$ cat src/rtl/sd_sched_pkg.sv
// Shared definitions for the mirrored-fork credit scheduler: FSM encoding
// and the statistics counter width.
package sd_sched_pkg;

   typedef enum logic [1:0] {
      EMPTY = 2'd0,
      WAIT  = 2'd1,
      VALID = 2'd2
   } sched_state_t;

   localparam int STATS_W = 16;

endpackage

$ cat src/rtl/sd_mirror_sched_if.sv
// Item channel in (c_*) and scheduled channel out (p_*) of sd_mirror_sched.
// Handshake: a beat moves on a rising clk edge where srdy & drdy are both high;
// a source holding srdy keeps its data stable until the beat is taken.
interface sd_mirror_sched_if #(
   parameter int mirror = 2,
   parameter int width  = 128,
   parameter int tag_w  = 3
);
   logic              c_srdy;
   logic              c_drdy;
   logic [width-1:0]  c_data;
   logic [tag_w-1:0]  c_tag;
   logic              p_srdy;
   logic              p_drdy;
   logic [width-1:0]  p_data;
   logic [mirror-1:0] p_dst_vld;

   modport master (
      output c_srdy, c_data, c_tag, p_drdy,
      input  c_drdy, p_srdy, p_data, p_dst_vld
   );

   modport slave (
      input  c_srdy, c_data, c_tag, p_drdy,
      output c_drdy, p_srdy, p_data, p_dst_vld
   );
endinterface

$ cat src/rtl/sd_credit_cnt.sv
// Per-destination credit counter: decrement on transfer, increment on return,
// saturating at max_credit with a sticky overflow error.
module sd_credit_cnt #(
   parameter int credit_w   = 4,
   parameter int max_credit = 8
) (
   input  logic                clk,
   input  logic                reset_n,
   input  logic                dec,
   input  logic                ret,
   output logic [credit_w-1:0] credit,
   output logic                nonzero,
   output logic                err
);
   localparam logic [credit_w-1:0] MAX = credit_w'(max_credit);

   logic [credit_w-1:0] nxt;
   logic                sat;

   always_comb begin
      nxt = credit;
      sat = 1'b0;
      if (dec && !ret) begin
         nxt = credit - 1'b1;
      end else if (ret && !dec) begin
         if (credit == MAX) sat = 1'b1;
         else               nxt = credit + 1'b1;
      end
   end

   // Reflects the post-edge value so the scheduler can commit in the same cycle
   assign nonzero = (nxt != '0);

   always_ff @(posedge clk or negedge reset_n) begin
      if (!reset_n) begin
         credit <= MAX;
         err    <= 1'b0;
      end else begin
         credit <= nxt;
         if (sat) err <= 1'b1;
      end
   end

   no_dec_at_zero: assert property (@(posedge clk) disable iff (!reset_n)
      !(dec && credit == '0));

endmodule

$ cat src/rtl/sd_mirror_sched.sv
// Credit-based destination scheduler feeding a mirrored fork.
// Optional statistics counters: define SD_MIRROR_SCHED_STATS_EN.
module sd_mirror_sched
   import sd_sched_pkg::*;
#(
   parameter int mirror     = 2,
   parameter int width      = 128,
   parameter int tag_w      = 3,
   parameter int credit_w   = 4,
   parameter int max_credit = 8
) (
   input  logic                clk,
   input  logic                reset_n,
   sd_mirror_sched_if.slave    bus,
   input  logic                cfg_wr,
   input  logic [tag_w-1:0]    cfg_addr,
   input  logic [mirror-1:0]   cfg_mask,
   input  logic [mirror-1:0]   crd_ret,
   output logic [mirror-1:0]   crd_err,
`ifdef SD_MIRROR_SCHED_STATS_EN
   input  logic                stats_clr,
   output logic [STATS_W-1:0]  drop_cnt,
   output logic [STATS_W-1:0]  xfer_cnt,
`endif
   output sched_state_t        fsm_state
);
   localparam int DEPTH = 1 << tag_w;

   sched_state_t        state, state_nxt;
   logic [mirror-1:0]   mask_tab [DEPTH];
   logic [mirror-1:0]   rd_mask;
   logic [mirror-1:0]   dec;
   logic [mirror-1:0]   nonzero;
   logic [credit_w-1:0] credit [mirror];
   logic                load, drop, xfer, load_ok, held_ok;

   // Combinational read returns the pre-write entry when cfg_wr hits the same tag
   assign rd_mask    = mask_tab[bus.c_tag];
   assign bus.c_drdy = (state == EMPTY) | ((state == VALID) & bus.p_drdy);
   assign bus.p_srdy = (state == VALID);
   assign fsm_state  = state;

   assign load    = bus.c_srdy & bus.c_drdy;
   assign drop    = load & (rd_mask == '0);
   assign xfer    = bus.p_srdy & bus.p_drdy;
   assign dec     = {mirror{xfer}} & bus.p_dst_vld;
   assign load_ok = &(nonzero | ~rd_mask);
   assign held_ok = &(nonzero | ~bus.p_dst_vld);

   for (genvar g = 0; g < mirror; g++) begin : g_crd
      sd_credit_cnt #(
         .credit_w   (credit_w),
         .max_credit (max_credit)
      ) u_cnt (
         .clk     (clk),
         .reset_n (reset_n),
         .dec     (dec[g]),
         .ret     (crd_ret[g]),
         .credit  (credit[g]),
         .nonzero (nonzero[g]),
         .err     (crd_err[g])
      );
   end

   always_comb begin
      state_nxt = state;
      if (load) begin
         if (drop)         state_nxt = EMPTY;
         else if (load_ok) state_nxt = VALID;
         else              state_nxt = WAIT;
      end else begin
         case (state)
            EMPTY:   state_nxt = EMPTY;
            WAIT:    if (held_ok) state_nxt = VALID;
            VALID:   if (bus.p_drdy) state_nxt = EMPTY;
            default: state_nxt = EMPTY;
         endcase
      end
   end

   always_ff @(posedge clk or negedge reset_n) begin
      if (!reset_n) begin
         state         <= EMPTY;
         bus.p_data    <= '0;
         bus.p_dst_vld <= '0;
      end else begin
         state <= state_nxt;
         if (load && !drop) begin
            bus.p_data    <= bus.c_data;
            bus.p_dst_vld <= rd_mask;
         end
      end
   end

   always_ff @(posedge clk or negedge reset_n) begin
      if (!reset_n) begin
         for (int i = 0; i < DEPTH; i++) mask_tab[i] <= '1;
      end else if (cfg_wr) begin
         mask_tab[cfg_addr] <= cfg_mask;
      end
   end

`ifdef SD_MIRROR_SCHED_STATS_EN
   always_ff @(posedge clk or negedge reset_n) begin
      if (!reset_n) begin
         drop_cnt <= '0;
         xfer_cnt <= '0;
      end else if (stats_clr) begin
         drop_cnt <= '0;
         xfer_cnt <= '0;
      end else begin
         if (drop && drop_cnt != '1) drop_cnt <= drop_cnt + 1'b1;
         if (xfer && xfer_cnt != '1) xfer_cnt <= xfer_cnt + 1'b1;
      end
   end
`endif

endmodule

$ cat src/flat_wrapper.sv
// flat-port wrapper written by rule: the top's interface ports become plain ports
module sd_mirror_sched_flat import sd_sched_pkg::*;
#(
   parameter int mirror     = 2,
   parameter int width      = 128,
   parameter int tag_w      = 3,
   parameter int credit_w   = 4,
   parameter int max_credit = 8
)
  (clk, reset_n, cfg_wr, cfg_addr, cfg_mask, crd_ret, crd_err, fsm_state, bus_c_srdy, bus_c_data, bus_c_tag, bus_p_drdy, bus_c_drdy, bus_p_srdy, bus_p_data, bus_p_dst_vld);
  sd_mirror_sched_if #(.mirror(mirror), .width(width), .tag_w(tag_w)) bus_i ();
  input  logic clk;
  input  logic reset_n;
  input  logic cfg_wr;
  input  logic [tag_w-1:0] cfg_addr;
  input  logic [mirror-1:0] cfg_mask;
  input  logic [mirror-1:0] crd_ret;
  output logic [mirror-1:0] crd_err;
  output sched_state_t fsm_state;
  input wire logic [$bits(bus_i.c_srdy)-1:0] bus_c_srdy;
  input wire logic [$bits(bus_i.c_data)-1:0] bus_c_data;
  input wire logic [$bits(bus_i.c_tag)-1:0] bus_c_tag;
  input wire logic [$bits(bus_i.p_drdy)-1:0] bus_p_drdy;
  output wire logic [$bits(bus_i.c_drdy)-1:0] bus_c_drdy;
  output wire logic [$bits(bus_i.p_srdy)-1:0] bus_p_srdy;
  output wire logic [$bits(bus_i.p_data)-1:0] bus_p_data;
  output wire logic [$bits(bus_i.p_dst_vld)-1:0] bus_p_dst_vld;
  assign bus_i.c_srdy = bus_c_srdy;
  assign bus_i.c_data = bus_c_data;
  assign bus_i.c_tag = bus_c_tag;
  assign bus_i.p_drdy = bus_p_drdy;
  assign bus_c_drdy = bus_i.c_drdy;
  assign bus_p_srdy = bus_i.p_srdy;
  assign bus_p_data = bus_i.p_data;
  assign bus_p_dst_vld = bus_i.p_dst_vld;
  sd_mirror_sched #(.mirror(mirror), .width(width), .tag_w(tag_w), .credit_w(credit_w), .max_credit(max_credit)) u_core (.clk(clk), .reset_n(reset_n), .bus(bus_i), .cfg_wr(cfg_wr), .cfg_addr(cfg_addr), .cfg_mask(cfg_mask), .crd_ret(crd_ret), .crd_err(crd_err), .fsm_state(fsm_state));
endmodule
$ cat config.mk
export PLATFORM = ihp-sg13g2
export DESIGN_NAME = sd_mirror_sched_flat
export DESIGN_NICKNAME = d
export VERILOG_FILES = /design/src/rtl/sd_sched_pkg.sv /design/src/rtl/sd_mirror_sched_if.sv /design/src/rtl/sd_credit_cnt.sv /design/src/rtl/sd_mirror_sched.sv /design/src/flat_wrapper.sv
export SDC_FILE = /design/constraint.sdc
export NUM_CORES = 1
export LEC_CHECK = 0
export BUFFER_PORTS_ARGS = -buffer_cell sg13g2_buf_2
export CORE_MARGIN = 20
export CORE_UTILIZATION = 54
export DETAILED_ROUTE_END_ITERATION = 16
export MAX_ROUTING_LAYER = Metal4
export PLACE_DENSITY = 0.95
export SLEW_MARGIN = 25
export SYNTH_ARGS = -nofsm -noshare
export SYNTH_HDL_FRONTEND = slang
export SYNTH_HIERARCHICAL = 1
export SYNTH_SLANG_ARGS = --single-unit
$ cat constraint.sdc
create_clock -name clk -period 3.2 [get_ports clk]
set_input_delay 0.8 -clock clk [delete_from_list [all_inputs] [get_ports clk]]
set_output_delay 0.8 -clock clk [all_outputs]
set_load 0.03 [all_outputs]
==> summary.txt, run 1 <==
Status
  – Outcome: complete, but fails checks
  – Failing checks: max-fanout violations

Finish
  – Final nets: 941
  – Share of cells above drive strength 1: 0.422
  – N_diodes: 0
  – Most frequent cells in the layout: 281 x buf_2, 158 x dfrbpq_1, 140 x mux2_1
  – Filler cells: roughly 840
  – Commonest non-fill, non-tap cell in the layout: buf_2
  – Area Overhead vs Synth: 31.4%

Worst setup path
  – Critical Path Source Type: input pin
  – WP data arrival: about 2.4 ns
  – Crit end category: flop
  – Worst reg2reg setup slack: between 1 and 1.5 ns
  – WS Path Type: in -> reg
  – Crit path max fanout: 8
  – Worst EP required: 3.44 ns

Timing
  – Final Hold Fails: 0
  – Fin. max-slew vios: 0
  – Clk_skew: 0.00644 ns
  – Tmin final: 2.16 ns
  – Final setup viols: 0
  – Worst Tran Pin Value: roughly 0.25 ns
  – Setup TNS: 0 ns
  – Hold_ws: between 0.3 and 0.4 ns
  – Fmax: approximately 460 MHz
  – RSZ-0062 raised after global routing: no
  – Final period util: 0.676
  – Max-fanout violation count: 1
  – Rel. slew slack: 0.902

Clock tree
  – CTS tree: done
  – Clk Latency, worst-skew pair: roughly 0.36 ns
  – CTS Hold Bufs: 0
  – TritonCTS buffer count: 49
  – Post_cts resized: 0
  – Clock Pin Slew Worst Setup and Hold Paths: around 0.030 ns
  – H-tree levels: 5
  – Longest Clk Path Bufs: 3
  – Clock sink count: 158
  – Post-CTS setup buffers: 0
  – Clock Tree Root: buf_8

Routing
  – Via density: between 6 and 7
  – Total number of vias: between 4000 and 5000
  – Post-route ant nets: 0
  – Initial drt markers: 265
  – DRT Pass-1 Iters: 4
  – Post-route DRC: 0
  – WL final: roughly 28000 microns
  – Routed len/inst: between 30 and 40 microns

Floorplan
  – Die W: around 190 microns
  – Boundary Pins: ~280
  – TAP cells: 0
  – Die Y: 189 microns
  – Core Area: roughly 21000 sq um
  – Initial Util: 0.563
  – Die area: ~36000 sq um
  – FP Rows: 38

Power
  – PD cells: between 500 and 600 nW/um^2
  – LEAKAGE: between 400 and 500 nW
  – Total power: 8.29 mW
  – Peak VDD IR: 4.62 mV

Synth
  – Avg Inst Size Synth: between 20 and 30 sq um
  – Yosys reg bits: ~160
  – Top cell type's share of synthesized area: 0.642
  – Area contributors post-synth: dfrbpq_1 64%, mux2_1 21%, buf_16 4.1%
  – Cell variety after synth: 26
  – Ys Warns: 6
  – Syn Nets: 581
  – Area leader, netlist: dfrbpq_1
  – Synthesized area: approximately 12000 sq um
  – Register area share after synthesis: 0.642
  – Mapped Cells: about 440

Worst hold path
  – Worst Hold Class: reg -> reg

Global route
  – First-pass GRT wire length: 41000 microns
  – Gr usage total: 0.142
  – Vias in the first global route: approximately 5100
  – Grt ovf: 0
  – Initial antenna violation count: 0
  – Largest net degree at the start of global routing: 17

Placement
  – Hpwl dp: 22900 microns
  – Gpl congestion: 0.782
  – Port bufs: 278

Job
  – # Max-Cap Violations: 0
[flip-flops by register name, indices dropped and copies added, names as in the netlist]
name	flops
u_core/bus.p_data	128
u_core/bus.p_dst_vld	2
u_core/fsm_state	2
u_core/g_crd.u_cnt/credit	8
u_core/g_crd.u_cnt/err	2
u_core/mask_tab	16
[cell usage after synthesis, drive strengths merged]
cell type  instances
o21ai             13
a21o               7
mux2             140
mux4               2
nor2b              3
xor2               4
and3               2
dfrbpq           158
or2                3
nand2b             7
nor3               6
nor2              25
nand4              1
nand3              4
inv               12
buf               15
nand2             13
a21oi             12
xnor2              4
nor4               5
a22oi              2
[layout make-up]
| type | instances | area [sq um] | area share |
|---|---|---|---|
| timing repair buffer | 324 | 2860 | 0.180 |
| multi-input combinational | 253 | 3680 | 0.232 |
| sequential | 158 | 7740 | 0.488 |
| inverter | 12 | 65.3 | 0.00412 |
| clock buffer | 49 | 1500 | 0.0949 |
| clock inverter | 2 | 10.9 | 0.000686 |
[metrics by stage]
step | util | std cells | instance area (sq um) | worst slack [ns]
3_5_place_dp | 0.669 | 747 | 14300 | 0.669
5_1_grt | 0.740 | 798 | 15900 | 0.971
6_report | 0.740 | 798 | 15900 | 1.04
2_1_floorplan | - | 438 | 12100 | 1.28
3_3_place_gp | 0.669 | 747 | 14300 | 0.794
4_1_cts | 0.740 | 798 | 15900 | 1.05
[worst max-delay path, cell delays in order]
cell	delay (ns)
buf_2	0.13
mux2_1	0.19
mux4_1	0.25
a21oi_2	0.22
buf_1	0.21
buf_2	0.18
buf_1	0.20
mux2_1	0.21
[report_power, final]
part | total [mW] | switching, mW | internal (mW)
Sequential | 4.00 | 0.318 | 3.68
Clock | 2.13 | 0.643 | 1.48
Combinational | 2.17 | 1.23 | 0.937
Total | 8.29 | 2.20 | 6.10
[path summary, 6_finish.rpt]
check                                           from                              end  cells after the start
max                                     bus_c_tag[2]            u_core/bus.p_data[41]                      8
min                        u_core/g_crd[1].u_cnt/err        u_core/g_crd[1].u_cnt/err                      1
max reg2reg                       u_core/mask_tab[2]            u_core/bus.p_data[41]                      7
min reg2reg                u_core/g_crd[1].u_cnt/err        u_core/g_crd[1].u_cnt/err                      1
max in group asynchronous                    reset_n            u_core/bus.p_data[49]                      4
min in group asynchronous                    reset_n  u_core/g_crd[1].u_cnt/credit[1]                      2
[routing by layer]
layer   routed length (microns)  vias up  global-route usage
Metal1                        -     2405                   -
Metal2                    15900     2308               0.273
Metal3                    11900      108               0.152
Metal4                      495        0                   0
Metal5                        0        -                   -
[logic make-up after synthesis]
| logic type | count (synthesis) | synth area share |
|---|---|---|
| xor+xnor | 8 | 0.00962 |
| compound gates | 34 | 0.0284 |
| mux | 142 | 0.217 |
| flops | 158 | 0.642 |
| simple gates | 69 | 0.0498 |
| buf+inv | 27 | 0.0538 |
Note: power is estimated with default switching activity, not from simulation.
==> run 2, diff against run 1 <==
--- a/config.mk
+++ b/config.mk
@@ -7,10 +7,10 @@
 export LEC_CHECK = 0
 export BUFFER_PORTS_ARGS = -buffer_cell sg13g2_buf_2
 export CORE_MARGIN = 20
-export CORE_UTILIZATION = 54
+export CORE_UTILIZATION = 50
 export DETAILED_ROUTE_END_ITERATION = 16
 export MAX_ROUTING_LAYER = Metal4
-export PLACE_DENSITY = 0.95
+export PLACE_DENSITY = 0.92
 export SLEW_MARGIN = 25
 export SYNTH_ARGS = -nofsm -noshare
 export SYNTH_HDL_FRONTEND = slang
==> constraint.sdc (replaced) <==
create_clock -name clk -period 2.05 [get_ports clk]
set_input_delay 0.5125 -clock clk [delete_from_list [all_inputs] [get_ports clk]]
set_output_delay 0.5125 -clock clk [all_outputs]
set_load 0.03 [all_outputs]
==> run 2 against run 1 <==
Effect of this change:
- the flow still finishes with violations (max-fanout violations)
- routed wire length down 1.0%
- worst hold slack lost 0.020 ns
- combinational power up 59%
- first-iteration DRC count increased by 41%
- sequential power rose by 56%
- sequential share of layout area is 0.50 points lower
- largest cell class unchanged
- count of clock-buffer cells in the layout unchanged
- final cell count rose by 0.88%
- clock skew up 0.00084 ns
- non-clock buffer count is 7 higher
- critical path type is now reg -> reg
==> summary.txt, run 2 (same netlist as run 1, synthesis figures left out) <==
Status
  – Outcome: complete, but fails checks
  – Failing checks: max-fanout violations

Worst setup path
  – Crit end category: flop
  – Worst reg2reg setup slack: 0.44 ns (-1.04 ns)
  – Critical Path Source Type: flop
  – CP dominant cell by count: a21o_1
  – Worst R2R Start: u_core/fsm_state[1]
  – Slowest CP cell: and3_1
  – Worst EP required: 2.30 ns (-1.14 ns)
  – WS Path Type: reg -> reg
  – Largest stage delay on the critical path: 0.24 ns (about the same)
  – Worst-path cell chain: nor2b_1, and3_1, nand2b_1, nor2_2, a21o_1, a21oi_1, nor2_1, nor4_1, a21o_1, a21o_1
  – Worst r2r path cells: 10 (+3)
  – Crit path max fanout: 7 (-1)
  – Reg2Reg Capture Point: u_core/fsm_state[1]
  – WP data arrival: 1.86 ns (-0.54 ns)

Timing
  – Setup TNS: 0 ns (unchanged)
  – Tmin final: roughly 1.6 ns
  – RSZ-0062 raised after global routing: no
  – Max-fanout violation count: 1 (unchanged)
  – Clk_skew: 0.00728 ns (+0.000838 ns)
  – Final period util: 0.784
  – Hold_ws: 0.281 ns (-0.0197 ns)
  – Final setup viols: 0 (unchanged)
  – Fin. max-slew vios: 0 (unchanged)
  – Worst Tran Pin Value: 0.231 ns (-0.0152 ns)
  – Fmax: around 620 MHz
  – Rel. slew slack: 0.908 (+0.00607)
  – Final Hold Fails: 0 (unchanged)

Job
  – # Max-Cap Violations: 0 (unchanged)

Global route
  – Grt ovf: 0 (unchanged)
  – Vias in the first global route: 5264 (+2.7%)
  – Initial antenna violation count: 0 (unchanged)
  – Gr usage total: 0.134 (-0.00863)
  – First-pass GRT wire length: 41400 microns (+0.98%)
  – Largest net degree at the start of global routing: 17 (unchanged)

Clock tree
  – Longest Clk Path Bufs: 3 (unchanged)
  – H-tree levels: 5 (unchanged)
  – Clock Pin Slew Worst Setup and Hold Paths: 0.02 ns (about the same)
  – Clock Tree Root: buf_8
  – TritonCTS buffer count: 49 (unchanged)
  – CTS tree: done
  – Post_cts resized: 0 (unchanged)
  – Clock sink count: 158 (unchanged)
  – CTS Hold Bufs: 0 (unchanged)
  – Post-CTS setup buffers: 0 (unchanged)
  – Clk Latency, worst-skew pair: 0.37 ns (about the same)

Floorplan
  – Core Area: 23400 sq um (+9.3%)
  – TAP cells: 0 (unchanged)
  – Die area: 38200 sq um (+6.3%)
  – Die W: 195 microns (+3.1%)
  – Initial Util: 0.515 (-0.0480)
  – FP Rows: 40 (+5.3%)
  – Boundary Pins: 279 (unchanged)
  – Die Y: 195 microns (+3.1%)

Finish
  – N_diodes: 0 (unchanged)
  – Commonest non-fill, non-tap cell in the layout: buf_2
  – Largest register FFs: 128 (unchanged)
  – Share of cells above drive strength 1: 0.437 (+0.0150)
  – Area Overhead vs Synth: 32.8%
  – Final nets: 948 (+0.74%)
  – Most flops, register: u_core/bus.p_data
  – Most frequent cells in the layout: 290 x buf_2, 158 x dfrbpq_1, 140 x mux2_1
  – Top flop regs: u_core/bus.p_data x128, u_core/mask_tab x16, u_core/g_crd.u_cnt/credit x8

Worst hold path
  – Hold Path Sink: u_core/g_crd[0].u_cnt/err
  – Worst Hold Class: reg -> reg
  – Hold Crit Start: u_core/g_crd[0].u_cnt/err
  – Worst hold path stage count: 1 (unchanged)

Routing
  – Post-route ant nets: 0 (unchanged)
  – Routed len/inst: 34.8 microns (-1.9%)
  – Uppermost layer routed: Metal4
  – Total number of vias: 4791 (-0.62%)
  – Initial drt markers: 374 (+41%)
  – Post-route DRC: 0 (unchanged)
  – Routed wl Metal3: 12900 microns (+8.1%)
  – Metal4 wire length: 446 microns (-9.9%)
  – WL final: 28000 microns (-1.0%)
  – Via density: 5.95 (-1.5%)
  – DRT Metal2 WL: 14700 microns (-7.6%)
  – DRT Pass-1 Iters: 4 (unchanged)

Placement
  – Gpl congestion: 0.806 (+3.1%)
  – Port bufs: 278 (unchanged)
  – Hpwl dp: 22300 microns (-2.4%)

Power
  – LEAKAGE: 618 nW (+24%)
  – NetSw: 3.44 mW (+57%)
  – PD cells: 812 nW/um^2 (+55%)
  – Cell internal pwr: 9.57 mW (+57%)
  – Clock Power Share: 0.255 (about the same)
  – Sequential fraction of design power: 0.480 (-0.002)
  – Power share of the combinational group: 0.264 (+0.002)
  – Sw frac: 0.264 (-0.000380)
  – Total power: 13.0 mW (+57%)
  – Peak VDD IR: 10.6 mV (+130%)
-- run 2: critical path, delay by kind of cell (launching register included) --
family / cells / cell delay (ns)
compound gates: 4 / 0.43
flops: 1 / 0.22
simple gates: 6 / 0.85
-- run 2: cell type report --
class / count / area (sq um)
flip-flops and latches: 158 / 7740
repair buffers: 331 / 3030
multi-input cells: 253 / 3680
fillers: 984 / 7420
clock buffers: 49 / 1500
inverters: 12 / 65.3
clock inverters: 2 / 10.9
-- run 2: worst max-delay path by stage --
stage	from	endpoint	slack (ns)	cells past startpoint
2_1_floorplan	u_core/fsm_state[1]	u_core/fsm_state[1]	0.38	10
3_3_place_gp	bus_c_tag[2]	u_core/bus.p_data[125]	0.19	8
3_5_place_dp	bus_c_tag[2]	u_core/bus.p_data[80]	0.14	8
4_1_cts	u_core/fsm_state[1]	u_core/fsm_state[1]	0.46	10
5_1_grt	u_core/fsm_state[1]	u_core/fsm_state[1]	0.30	10
6_report	u_core/fsm_state[1]	u_core/fsm_state[1]	0.44	10
-- run 2: per-stage QoR --
| step | worst slack, ns | instance area (sq um) | std cells | util |
|---|---|---|---|---|
| after floorplan | 0.377 | 12100 | 438 | - |
| after global placement | 0.192 | 14500 | 754 | 0.619 |
| after detailed placement | 0.145 | 14500 | 754 | 0.619 |
| after CTS | 0.459 | 16000 | 805 | 0.684 |
| after global routing | 0.299 | 16000 | 805 | 0.684 |
| final | 0.444 | 16000 | 805 | 0.684 |
-- run 2: power groups by stage --
stage          registers, mW  clock network (mW)  logic [mW]
2_1_floorplan           7.10                   0        1.38
3_3_place_gp            6.20                   0        3.36
3_5_place_dp            6.25                   0        3.45
4_1_cts                 6.25                3.36        3.46
5_1_grt                 6.34                3.49        3.63
6_report                6.25                3.32        3.44
-- run 2: per-layer routing --
layer   vias up  GRT usage
Metal1     2423          -
Metal2     2289      0.240
Metal3       79      0.154
Metal4        0    0.00186
Metal5        -          -
==> run 3, diff against run 2 <==
--- a/config.mk
+++ b/config.mk
@@ -7,10 +7,10 @@
 export LEC_CHECK = 0
 export BUFFER_PORTS_ARGS = -buffer_cell sg13g2_buf_2
 export CORE_MARGIN = 20
-export CORE_UTILIZATION = 50
+export CORE_UTILIZATION = 45
 export DETAILED_ROUTE_END_ITERATION = 16
 export MAX_ROUTING_LAYER = Metal4
-export PLACE_DENSITY = 0.92
+export PLACE_DENSITY = 0.88
 export SLEW_MARGIN = 25
 export SYNTH_ARGS = -nofsm -noshare
 export SYNTH_HDL_FRONTEND = slang
==> constraint.sdc (replaced) <==
create_clock -name clk -period 1.45 [get_ports clk]
set_input_delay 0.3625 -clock clk [delete_from_list [all_inputs] [get_ports clk]]
set_output_delay 0.3625 -clock clk [all_outputs]
set_load 0.03 [all_outputs]
==> run 3 against run 2 <==
Effect of this change:
- the run still ends with max-fanout violations unresolved
- die area increased by 8.8%
- clock power up 42%
- worst setup slack lost 0.37 ns
- sequential cell count did not move
- final cell count up 2.0%
- core utilization decreased by 4.4 points
- non-clock buffer count increased by 15
- register-to-register slack got worse by 0.37 ns
- global-route usage fell by 1.1 points
- cell area up 3.3%
- sequential power increased by 41%
- critical path type unchanged
==> summary.txt, run 3 (same netlist as run 1, synthesis figures left out) <==
Timing
  – Final period util: 0.950 (+0.166)
  – Max-fanout violation count: 1 (unchanged)
  – Final Hold Fails: 0 (unchanged)
  – RSZ-0062 raised after global routing: no
  – Fmax: 726 MHz (+17%)
  – Clk_skew: 0.00564 ns (-0.00164 ns)
  – Final WS setup: 0.0731 ns (-0.371 ns)
  – Final setup viols: 0 (unchanged)
  – Worst Tran Pin Value: 0.244 ns (+0.0133 ns)
  – Rel. slew slack: 0.903 (-0.00532)
  – Tmin final: 1.38 ns (-0.229 ns)
  – Fin. max-slew vios: 0 (unchanged)

Finish
  – Multi-input gate area: 3710 sq um (+0.89%)
  – Area Overhead vs Synth: 37.2%
  – Top flop regs: u_core/bus.p_data x128, u_core/mask_tab x16, u_core/g_crd.u_cnt/credit x8
  – Largest register FFs: 128 (unchanged)
  – N_diodes: 0 (unchanged)
  – Most flops, register: u_core/bus.p_data
  – Non-Filler Instances: 821 (+2.0%)
  – Final nets: 963 (+1.6%)
  – Filler cells: 1129 (+15%)
  – Commonest non-fill, non-tap cell in the layout: buf_2
  – Storage element area: 7740 sq um (about the same)
  – Share of cells above drive strength 1: 0.465 (+0.0280)
  – Most frequent cells in the layout: 293 x buf_2, 156 x dfrbpq_1, 140 x mux2_1

Worst setup path
  – Capture point of the worst path: u_core/fsm_state[1]
  – Worst path depth: 10 (unchanged)
  – Worst r2r path cells: 10 (unchanged)
  – Worst R2R Start: u_core/fsm_state[1]
  – Worst-path cell chain: nor2b_2, and3_2, nand2b_1, nor2_2, a21o_1, a21oi_1, nor2_2, nor4_2, a21o_1, a21o_1
  – CP startpoint: u_core/fsm_state[1]
  – Largest stage delay on the critical path: 0.19 ns (-0.05 ns)
  – Crit end category: flop
  – Slowest CP cell: and3_2
  – WS Path Type: reg -> reg
  – Critical Path Source Type: flop
  – Worst EP required: 1.70 ns (-0.60 ns)
  – CP dominant cell by count: a21o_1
  – Reg2Reg Capture Point: u_core/fsm_state[1]
  – Crit path buffers/inverters: 0 (unchanged)
  – Worst reg2reg setup slack: 0.07 ns (-0.37 ns)
  – WP data arrival: 1.63 ns (-0.23 ns)
  – CP top delay family: simple AND/OR/NAND/NOR gates
  – Crit path max fanout: 4 (-3)

Global route
  – Vias in the first global route: 5213 (-0.97%)
  – Gr usage total: 0.123 (-0.0106)
  – Initial antenna violation count: 0 (unchanged)
  – Largest net degree at the start of global routing: 17 (unchanged)
  – Grt ovf: 0 (unchanged)
  – First-pass GRT wire length: 41000 microns (-0.89%)

Placement
  – Dpl ws: -0.158 ns (-0.302 ns)
  – Cell count after placement: 768 (+1.9%)
  – Gpl congestion: 0.779 (-3.3%)
  – Hpwl dp: 22100 microns (-0.98%)
  – Port bufs: 278 (unchanged)

Clock tree
  – CTS tree: done
  – Clk Latency, worst-skew pair: 0.37 ns (about the same)
  – H-tree levels: 5 (unchanged)
  – CTS Hold Bufs: 0 (unchanged)
  – Clock sink count: 158 (unchanged)
  – TritonCTS buffer count: 49 (unchanged)
  – Longest Clk Path Bufs: 3 (unchanged)
  – Clock Tree Root: buf_8
  – Clock Pin Slew Worst Setup and Hold Paths: 0.03 ns (about the same)

Routing
  – Via density: 5.78 (-3.0%)
  – Initial drt markers: 210 (-44%)
  – DRT Pass-1 Iters: 4 (unchanged)
  – Routed len/inst: 34.2 microns (-1.7%)
  – Post-route DRC: 0 (unchanged)
  – WL final: 28100 microns (+0.21%)
  – Post-route ant nets: 0 (unchanged)
  – Total number of vias: 4742 (-1.0%)

Status
  – Failing checks: max-fanout violations
  – Outcome: complete, but fails checks

Power
  – Peak VDD IR: 10.9 mV (+3.2%)
  – PD cells: 1130 nW/um^2 (+39%)
  – LEAKAGE: 757 nW (+22%)

Floorplan
  – Boundary Pins: 279 (unchanged)
  – Initial Util: 0.466 (-0.0490)
  – Die area: 41500 sq um (+8.8%)
  – TAP cells: 0 (unchanged)
  – Die W: 204 microns (+4.3%)
  – Die Y: 204 microns (+4.3%)
  – Core Area: 25900 sq um (+11%)
  – FP Rows: 42 (+5.0%)

Job
  – # Max-Cap Violations: 0 (unchanged)

Worst hold path
  – Worst Hold Class: in -> reg
==> run 3: how the worst min path moves through the flow <==
| stage | startpoint | slack [ns] | depth (start not counted) | end |
|---|---|---|---|---|
| 2_1_floorplan | u_core/mask_tab[12] | 0.26 | 2 | u_core/mask_tab[12] |
| 3_3_place_gp | u_core/g_crd[0].u_cnt/err | 0.27 | 1 | u_core/g_crd[0].u_cnt/err |
| 3_5_place_dp | u_core/g_crd[0].u_cnt/err | 0.28 | 1 | u_core/g_crd[0].u_cnt/err |
| 4_1_cts | bus_c_data[102] | 0.16 | 2 | u_core/bus.p_data[102] |
| 5_1_grt | bus_c_data[102] | 0.15 | 2 | u_core/bus.p_data[102] |
| 6_report | bus_c_data[102] | 0.19 | 2 | u_core/bus.p_data[102] |
==> run 3: final cells by class <==
type,count,share of cell area
flip-flops and latches,158,0.468
multi-input cells,253,0.224
repair buffers,346,0.212
clock buffers,50,0.0913
inverters,12,0.00394
clock inverters,2,0.000657
==> run 3: stage by stage <==
step | utilization | instance area (sq um) | TNS, ns | total power, mW | hold WS, ns
after floorplan | - | 12100 | -0.0127 | 12.0 | 0.262
after global placement | 0.579 | 15000 | -10.68 | 13.9 | 0.275
after detailed placement | 0.579 | 15000 | -13.13 | 14.0 | 0.282
after CTS | 0.638 | 16500 | 0 | 18.8 | 0.159
after global routing | 0.639 | 16600 | 0 | 19.4 | 0.150
final | 0.639 | 16600 | 0 | 18.7 | 0.186
==> run 3: report_power, final <==
| group | internal [mW] | switching [mW] | total (mW) |
|---|---|---|---|
| registers | 8.13 | 0.663 | 8.79 |
| clock network | 3.28 | 1.45 | 4.72 |
| logic | 2.41 | 2.79 | 5.20 |
| total | 13.8 | 4.90 | 18.7 |
==> run 3: layer usage <==
metal   wire length [microns]  vias up  global-route usage
Metal4                    303        0             0.00148
Metal2                  15100     2262               0.219
Metal3                  12700       37               0.143
Metal5                      0        -                   -
Metal1                      -     2443                   -
==> run 3: repair_timing <==
item                       CTS  global route
setup endpoints to repair    0             2
gates resized for setup      0             5
setup buffers                0             1
hold endpoints to repair     0             0
==> run 3: worst reg2reg max path, stage by stage (launching register included) <==
cell and delay, ns:
dfrbpq_2 0.18, nor2b_2 0.13, and3_2 0.19, nand2b_1 0.10
nor2_2 0.07, a21o_1 0.11, a21oi_1 0.11, nor2_2 0.10
nor4_2 0.05, a21o_1 0.12, a21o_1 0.10
